<file path="config.mk">
export PLATFORM = ihp-sg13g2
export DESIGN_NAME = jump_charge_ctl
export DESIGN_NICKNAME = d
export VERILOG_FILES = /design/src/rtl/jump_pkg.sv /design/src/rtl/charge_timer.sv /design/src/rtl/jump_charge_ctl.sv
export SDC_FILE = /design/constraint.sdc
export NUM_CORES = 1
export LEC_CHECK = 0
export ABC_AREA = 1
export ABC_CLOCK_PERIOD_IN_PS = 1610
export CORE_MARGIN = 20
export CORE_UTILIZATION = 55
export CTS_BUF_LIST = sg13g2_buf_4 sg13g2_buf_8 sg13g2_buf_16
export DETAILED_ROUTE_END_ITERATION = 7
export DONT_BUFFER_PORTS = 1
export HOLD_SLACK_MARGIN = 0.02
export PLACE_DENSITY = 0.81
export SYNTH_ARGS = -nofsm -noshare
export SYNTH_HDL_FRONTEND = slang
export SYNTH_SLANG_ARGS = --single-unit
</file>
<file path="constraint.sdc">
create_clock -name clk -period 1.61 [get_ports clk]
set_input_delay 0.0805 -clock clk [delete_from_list [all_inputs] [get_ports clk]]
set_output_delay 0.0805 -clock clk [all_outputs]
set_load 0.02 [all_outputs]
</file>
<file path="src/rtl/jump_pkg.sv">
// rtl/jump_pkg.sv - shared types and defaults for the jump charge controller
package jump_pkg;

  typedef enum logic [1:0] {
    NONE  = 2'd0,
    LEFT  = 2'd1,
    RIGHT = 2'd2
  } dir_t;

  typedef enum logic [1:0] {
    IDLE,
    CHARGE,
    LAUNCH,
    AIRBORNE
  } state_t;

  localparam int TICK_DIV_DEF   = 500_000;
  localparam int CHARGE_MAX_DEF = 31;

  // Exactly one of left/right pressed gives that direction; both or neither give NONE.
  function automatic dir_t resolve_dir(input logic left, input logic right);
    if (left && !right) begin
      return LEFT;
    end else if (right && !left) begin
      return RIGHT;
    end else begin
      return NONE;
    end
  endfunction

endpackage

</file>
<file path="src/rtl/charge_timer.sv">
// rtl/charge_timer.sv - tick prescaler feeding a saturating charge counter
module charge_timer #(
  parameter int TICK_DIV   = 4,
  parameter int CHARGE_MAX = 7,
  parameter int CHARGE_W   = 5
) (
  input  logic                clk,
  input  logic                rst,
  input  logic                clear,
  input  logic                enable,
  output logic [CHARGE_W-1:0] level,
  output logic                saturated,
  output logic                saturating
);

  localparam int TW = (TICK_DIV > 1) ? $clog2(TICK_DIV) : 1;
  localparam logic [TW-1:0]       TICK_LAST = TW'(TICK_DIV - 1);
  localparam logic [TW-1:0]       TICK_ONE  = TW'(1);
  localparam logic [CHARGE_W-1:0] LVL_MAX   = CHARGE_W'(CHARGE_MAX);
  localparam logic [CHARGE_W-1:0] LVL_PRE   = CHARGE_W'(CHARGE_MAX - 1);
  localparam logic [CHARGE_W-1:0] LVL_ONE   = CHARGE_W'(1);

  logic [TW-1:0] tick;
  logic          wrap;

  assign wrap       = enable && (tick == TICK_LAST);
  assign saturated  = (level == LVL_MAX);
  // High on the enabled edge that will carry the level up to its maximum.
  assign saturating = wrap && (level == LVL_PRE);

  // Prescaler wraps every TICK_DIV enabled cycles and bumps the level until it saturates.
  always_ff @(posedge clk or posedge rst) begin
    if (rst) begin
      tick  <= '0;
      level <= '0;
    end else if (clear) begin
      tick  <= '0;
      level <= '0;
    end else if (enable) begin
      if (wrap) begin
        tick <= '0;
        if (!saturated) begin
          level <= level + LVL_ONE;
        end
      end else begin
        tick <= tick + TICK_ONE;
      end
    end
  end

endmodule

</file>
<file path="src/rtl/jump_charge_ctl.sv">
// rtl/jump_charge_ctl.sv - key-level to handshaked jump command sequencer
module jump_charge_ctl
  import jump_pkg::*;
#(
  parameter int TICK_DIV   = TICK_DIV_DEF,
  parameter int CHARGE_MAX = CHARGE_MAX_DEF,
  parameter int CHARGE_W   = 5
) (
  input  logic                clk,
  input  logic                rst,
  input  logic                key_space,
  input  logic                key_left,
  input  logic                key_right,
  input  logic                on_ground,
  output logic                jump_valid,
  input  logic                jump_ready,
  output logic [CHARGE_W-1:0] jump_power,
  output logic [1:0]          jump_dir,
  output logic [1:0]          walk_dir,
  output logic                charging,
  output logic [CHARGE_W-1:0] charge_level
);

  localparam logic [CHARGE_W-1:0] POWER_MIN = CHARGE_W'(1);
  localparam logic [CHARGE_W-1:0] POWER_MAX = CHARGE_W'(CHARGE_MAX);

  state_t state;
  logic   seen_air;
  logic   armed;
  dir_t   key_dir;
  logic   handshake;
  logic   timer_clear;
  logic   timer_enable;
  logic   level_sat;
  logic   level_saturating;
  logic   charge_full;

  assign key_dir     = resolve_dir(key_left, key_right);
  assign handshake   = (state == LAUNCH) && jump_ready;
  assign charge_full = level_saturating || level_sat;

  // The timer only runs while the charge is actually continuing, so a release
  // edge freezes the level that was latched as power.
  assign timer_enable = (state == CHARGE) && on_ground && key_space;
  assign timer_clear  = ((state == IDLE) && on_ground && key_space && armed)
                     || ((state == CHARGE) && !on_ground)
                     || handshake;

  charge_timer #(
    .TICK_DIV   (TICK_DIV),
    .CHARGE_MAX (CHARGE_MAX),
    .CHARGE_W   (CHARGE_W)
  ) u_charge_timer (
    .clk        (clk),
    .rst        (rst),
    .clear      (timer_clear),
    .enable     (timer_enable),
    .level      (charge_level),
    .saturated  (level_sat),
    .saturating (level_saturating)
  );

  // Jump state machine with registered command, walk and charging outputs.
  always_ff @(posedge clk or posedge rst) begin
    if (rst) begin
      state      <= AIRBORNE;
      seen_air   <= 1'b1;
      armed      <= 1'b0;
      jump_valid <= 1'b0;
      jump_power <= '0;
      jump_dir   <= NONE;
      walk_dir   <= NONE;
      charging   <= 1'b0;
    end else begin
      if (!key_space) begin
        armed <= 1'b1;
      end
      if (!on_ground && (state != LAUNCH)) begin
        seen_air <= 1'b1;
      end
      case (state)
        IDLE: begin
          if (!on_ground) begin
            state    <= AIRBORNE;
            walk_dir <= NONE;
          end else if (key_space && armed) begin
            state    <= CHARGE;
            charging <= 1'b1;
            walk_dir <= NONE;
          end else begin
            walk_dir <= key_dir;
          end
        end
        CHARGE: begin
          if (!on_ground) begin
            state    <= AIRBORNE;
            charging <= 1'b0;
          end else if (!key_space || charge_full) begin
            state      <= LAUNCH;
            charging   <= 1'b0;
            jump_valid <= 1'b1;
            jump_dir   <= key_dir;
            armed      <= 1'b0;
            if (!key_space) begin
              jump_power <= (charge_level == '0) ? POWER_MIN : charge_level;
            end else begin
              jump_power <= POWER_MAX;
            end
          end
        end
        LAUNCH: begin
          if (jump_ready) begin
            state      <= AIRBORNE;
            jump_valid <= 1'b0;
            seen_air   <= 1'b0;
          end
        end
        AIRBORNE: begin
          if (on_ground && seen_air) begin
            state    <= IDLE;
            walk_dir <= key_dir;
          end
        end
        default: begin
          state <= AIRBORNE;
        end
      endcase
    end
  end

endmodule

</file>
* Yosys cells after proc, flatten, opt, wreduce, memory -nomap -nowiden
Cells that the tools add are included.
** Cells by class
- Mux-type cells :: 38
- Reductions and logical operators :: 35
- Equal/unequal tests :: 16
- Add/subtract/negate cells :: 2
** Operators with widths (count)
- $mux W19 :: 3
- $mux W5 :: 6
- $mux W2 :: 11
- $add A19 B1 Y19 const B :: 1
- $eq A19 B19 Y1 const B :: 1
- $logic_and A1 B1 Y1 :: 14
- $mux W1 :: 14
- $ne A2 B2 Y1 const B :: 6
- $reduce_and A4 Y1 :: 3
- $eq A5 B5 Y1 const B :: 2
- $reduce_bool A2 Y1 :: 5
- $pmux W2 S4 :: 1
- $ne A3 B2 Y1 const B :: 2
- $reduce_and A3 Y1 :: 2
- $add A5 B1 Y5 const B :: 1
- $logic_not A5 Y1 :: 1
- $eq A2 B2 Y1 const B :: 2
- $logic_not A1 Y1 :: 4
- $logic_or A1 B1 Y1 :: 4
- $ne A2 B1 Y1 const B :: 2
- $pmux W1 S2 :: 2
- $pmux W2 S2 :: 1
- $eq A2 B1 Y1 const B :: 1
- $logic_not A2 Y1 :: 1
- $reduce_and A2 Y1 :: 1
** Storage, ports and cells
- Output and inout port bits :: 16
- Word-level logic and storage cells :: 101
- Input port bits :: 7
- Register bits after elaboration :: 39

* Depth between registers and ports, before layout
- Depth in word-level cells :: 10
- Depth in mapped cells :: 12
- Depth with buffers taken out :: 12

* Cells and area by module
From an unflattened synthesis, not the netlist that was laid out.
** Second synthesis, totals
- Cell total of the unflattened synthesis :: 262
- Area total of the unflattened synthesis :: 3761.2 um2
** By module, submodules not included
- charge_timer :: cells an instance 160, area an instance 2298.8 um2, instances 1, seq. area each 1175.7 um2
- jump_charge_ctl :: cells an instance 102, area an instance 1462.4 um2, instances 1, seq. area each 734.8 um2

* Worst setup path before layout
Ideal clock, no wire load.
- Kind :: reg-to-reg
- Start point :: register state[0]
- End point :: register u_charge_timer.level[2]
- Slack :: 443 ps
- Data required time :: 1487 ps
- Path buffers :: 0
- Arrival time :: 1044 ps
- Period minus slack after synthesis :: 1167 ps
- Cell stages (with the launch flop) :: 12
- Setup time :: 123 ps
- Cell sequence :: dfrbpq_1 -> inv_4 -> nand2_2 -> nor2_2 -> nand2_2 -> nor2_2 -> nand2_2 -> o21ai_1 -> inv_1 -> nor2_2 -> nor2_1 -> a21oi_1
** Between the ends
- Longest elaborated chain between the ends :: 8
- Elaborated cells between the ends (all ways) :: 18
- Those cells by class :: eq/ne: 3; mux: 1; reduce/logical: 14
** RTL lines
- start, declared :: line jump_charge_ctl.sv:27 : state_t state;
- start signal, assigned :: line jump_charge_ctl.sv:66 : state <= AIRBORNE;
- start signal, assigned :: line jump_charge_ctl.sv:84 : state <= AIRBORNE;
- start signal, assigned :: line jump_charge_ctl.sv:87 : state <= CHARGE;
- $logic_not A2 Y1 :: line jump_charge_ctl.sv:45 : assign timer_clear = ((state == IDLE) && on_ground && key_space && armed)
- $logic_and A1 B1 Y1 (3 in series) :: line jump_charge_ctl.sv:45
- $logic_or A1 B1 Y1 :: line jump_charge_ctl.sv:46 : || ((state == CHARGE) && !on_ground)
- $logic_or A1 B1 Y1 :: line jump_charge_ctl.sv:47 : || handshake;
- $ne A2 B2 Y1 (no line) or $reduce_bool A2 Y1 (tied branches)
- $reduce_and A3 Y1 (no line)
- end signal, assigned :: line charge_timer.sv:43 : level <= level + LVL_ONE;
- end, declared :: line charge_timer.sv:11 : output logic [CHARGE_W-1:0] level,
Parallel ways exist; a longest one is shown, timed or not.
A chain may end at the register's enable or synchronous reset.

* Worst setup path in the final report
- Start point :: register state[0]
- End point :: register jump_dir[1]
** Between the ends
- Longest elaborated chain between the ends :: 8
** RTL lines
- $eq A2 B1 Y1 (*) :: line jump_charge_ctl.sv:44, jump_charge_ctl.sv:81
- $logic_and A1 B1 Y1 (2 in series) :: line jump_charge_ctl.sv:44 : assign timer_enable = (state == CHARGE) && on_ground && key_space;
- $logic_and A1 B1 Y1 :: line charge_timer.sv:26 : assign wrap = enable && (tick == TICK_LAST);
- $logic_and A1 B1 Y1 :: line charge_timer.sv:29 : assign saturating = wrap && (level == LVL_PRE);
- $logic_or A1 B1 Y1 :: line jump_charge_ctl.sv:40 : assign charge_full = level_saturating || level_sat;
- $logic_or A1 B1 Y1 :: line jump_charge_ctl.sv:98 : end else if (!key_space || charge_full) begin
- $reduce_and A3 Y1 (no line) (*)
- end signal, assigned :: line jump_charge_ctl.sv:102 : jump_dir <= key_dir;
- end, declared :: line jump_charge_ctl.sv:18 : output logic [1:0] jump_dir,
Mark *: on every way between the ends. The rest lies on a longest branch, timed or not.

==> results.sh <==
export IMPL_setup_tns_ns=0
export IMPL_route_detailed_drc=0
export IMPL_numCtsBuffers=9
export IMPL_grt_setup_unrepaired="false"
export IMPL_top_library_cells_by_usage_in_the_layout_fill_and_taps_aside="44 x sg13g2_inv_1, 39 x sg13g2_dfrbpq_1, 33 x sg13g2_nand2_1"
export IMPL_relSlewSlack_pct=91.3
export IMPL_critPathRequiredTime_ns=1.70
export IMPL_startpoint_kind_of_the_worst_setup_timing_path="flop"
export IMPL_cts_sink_count=39
export IMPL_fmax_mhz=714
export IMPL_max_vdd_ir_drop_v=0.00510
export IMPL_crit_path_max_incr_delay_ns=0.23
export IMPL_synth_seq_area_share_pct=52.7
export IMPL_cp_top_family="simple AND/OR/NAND/NOR gates"
export IMPL_cp_data_arrival_time_ns=1.49
export IMPL_die_x_um=121
export IMPL_htreeDepth=3
export IMPL_worstSkewPairLatency_ns=0.22
export IMPL_dpl_hpwl_um=4620
export IMPL_finish_net_count=283
export IMPL_cts_repair_timing_setup_buffer_count=0
export IMPL_synth_nets=258
export IMPL_status="completed"
export IMPL_io_buffers=0
export IMPL_synthesis_yosys_warnings=1
export IMPL_avgViaCountPerCell=5.91
export IMPL_postRouteWirelength_um=5900
export IMPL_clock_tree_from_tritoncts="built"
export IMPL_synth_seq_cells=39
export IMPL_pin_count_of_the_biggest_net_entering_global_routing=9
export IMPL_max_cap_viol_count=0
export IMPL_final_min_period_over_clock_period_pct=86.9
export IMPL_tapCellCount=0
export IMPL_timing_hold_violations_final=0
export IMPL_first_pass_grt_wire_length_um=9360
export IMPL_routabilityCongestion=0.494
export IMPL_criticalPathCategory="reg -> reg"
export IMPL_path_clk_slew_ns=0.04
export IMPL_vias=1626
export IMPL_crit_chain="inv_4, nand2_2, nor2_2, nand2_2, nor2_2, nand3_1, nand2_2, nand2_2, buf_1, o21ai_1"
export IMPL_post_detailed_route_wirelength_per_cell_um=21.5
export IMPL_cts_path_max_buffers=2
export IMPL_antenna_cells=0
export IMPL_firstDrtPassIters=4
export IMPL_clock_skew_ns=0.00580
export IMPL_critical_path_most_common_cell="sg13g2_nand2_2"
export IMPL_cts_root_buf="sg13g2_buf_4"
export IMPL_syn_cell_area_mm2=0.00363
export IMPL_drt_iter0_markers=83
export IMPL_core_area_mm2=0.00610
export IMPL_chipHeight_um=121
export IMPL_io_pin_count=23
export IMPL_grt_overflow_total=0
export IMPL_synthesis_instances=251
export IMPL_placementRows=20
export IMPL_fanout_violations=0
export IMPL_antenna_found_initial=0
export IMPL_cellLeakagePower_nw=155
export IMPL_layout_drive_gt1_share_pct=7.64
export IMPL_syn_area_per_cell_um2=14.5
export IMPL_first_global_vias=1633
export IMPL_worst_path_max_delay_cell="sg13g2_dfrbpq_1"
export IMPL_flow_area_growth_from_synthesis_pct=8.05
export IMPL_final_max_slew_violation_count=0
export IMPL_total_power_consumption_of_the_routed_design_mw=2.72
export IMPL_final_common_cell="sg13g2_inv_1"
export IMPL_critical_path_endpoint_type="flop"
export IMPL_max_slew_worst_pin_slew_ns=0.218
export IMPL_synthDistinctLibCells=23
export IMPL_hold_class="in -> async"
export IMPL_effective_utilization_at_floorplan_pct=59.5
export IMPL_grtUsageTotal_pct=5.98
export IMPL_worst_path_buf_inv=2
export IMPL_synth_top_flop_cell="sg13g2_dfrbpq_1"
export IMPL_final_period_minus_worst_setup_slack_ns=1.40
export IMPL_power_density_mw_per_mm2=693
export IMPL_floorplan_die_area_mm2=0.0147
export IMPL_detail_route_antenna_nets=0
export IMPL_path_max_fanout=8
export IMPL_finalSetupViolCount=0
-- flip-flops by register name, indices dropped and copies added (netlist names) --
signal and flops:
u_charge_timer.tick 19, jump_power 5, u_charge_timer.level 5, jump_dir 2, state 2, walk_dir 2, armed 1, charging 1
jump_valid 1, seen_air 1
-- stage by stage --
step                      setup slack (ns)  std cells  area [um2]  hold WS [ns]  util (%)
after floorplan                      0.443        251        3630         0.161         -
after global placement               0.305        259        3690         0.172      60.4
after detailed placement             0.249        259        3690         0.184      60.4
after CTS                            0.223        275        3920        0.0252      64.3
after global routing                 0.102        275        3920        0.0243      64.3
final                                0.210        275        3920        0.0360      64.3
-- cell families after synthesis --
group	Yosys count	share of synthesized area [%]
AND/OR/NAND/NOR	118	27.6
AO/OA/AOI/OAI	47	12.2
buffers and inverters	46	7.15
flip-flops	39	52.7
XOR/XNOR	1	0.400
-- timing repair --
| action | CTS | global route |
|---|---|---|
| resized for setup | 0 | 0 |
| hold endpoints to repair | 5 | 0 |
| hold buffers | 6 | 0 |
-- Yosys cell counts, types with 2 or more instances --
| cell type | number | area share [%] |
|---|---|---|
| sg13g2_nor4_1 | 2 | 0.60 |
| sg13g2_dfrbpq_1 | 39 | 53 |
| sg13g2_nor3_1 | 12 | 3.0 |
| sg13g2_buf_1 | 2 | 0.40 |
| sg13g2_nand2_2 | 7 | 2.1 |
| sg13g2_o21ai_1 | 19 | 4.8 |
| sg13g2_inv_1 | 43 | 6.5 |
| sg13g2_nand3_1 | 10 | 2.5 |
| sg13g2_nor2_2 | 3 | 0.90 |
| sg13g2_nor2b_1 | 9 | 2.3 |
| sg13g2_a22oi_1 | 7 | 2.1 |
| sg13g2_nor2_1 | 29 | 5.8 |
| sg13g2_nand2b_1 | 6 | 1.5 |
| sg13g2_a21oi_1 | 20 | 5.0 |
| sg13g2_nand4_1 | 3 | 0.90 |
| sg13g2_nand2_1 | 33 | 6.6 |
-- layout make-up --
cell class,instances,area (um2)
repair buffers,16,171
inverters,44,245
flip-flops and latches,39,1910
clock buffers,9,131
fillers,308,2180
clock inverters,1,5.44
multi-input cells,166,1460
-- layer usage --
layer	GRT usage [%]	wire, um	vias to the layer above
Metal2	14.2	3070	711
Metal5	0	0	-
Metal4	0	86	0
Metal1	-	-	891
Metal3	10.1	2740	24
-- worst reg2reg max path: cells and delay by family (launching register included) --
family	cells	stage delay [ns]
simple gates	7	0.75
flops	1	0.23
buf+inv	2	0.18
compound gates	1	0.11
-- where the power goes --
group	internal, mW	switching (mW)	total (mW)
sequential	1.60	0.181	1.78
combinational	0.187	0.333	0.520
clock	0.207	0.210	0.417
-- worst paths after layout --
check | cells past startpoint | slack, ns | to | start
min | 1 | 0.04 | u_charge_timer.tick[9]$_DFFE_PP0P_ | rst
max in group asynchronous | 3 | 1.06 | u_charge_timer.level[1]$_DFFE_PP0P_ | rst
max reg2reg | 10 | 0.21 | jump_dir[1]$_DFFE_PP0P_ | state[0]$_DFFE_PP1P_
min in group clk | 2 | 0.04 | jump_power[0]$_DFFE_PP0P_ | key_space
max | 10 | 0.21 | jump_dir[1]$_DFFE_PP0P_ | state[0]$_DFFE_PP1P_
min reg2reg | 2 | 0.29 | u_charge_timer.tick[18]$_DFFE_PP0P_ | u_charge_timer.tick[18]$_DFFE_PP0P_
Note: power is estimated with default switching activity, not from simulation.
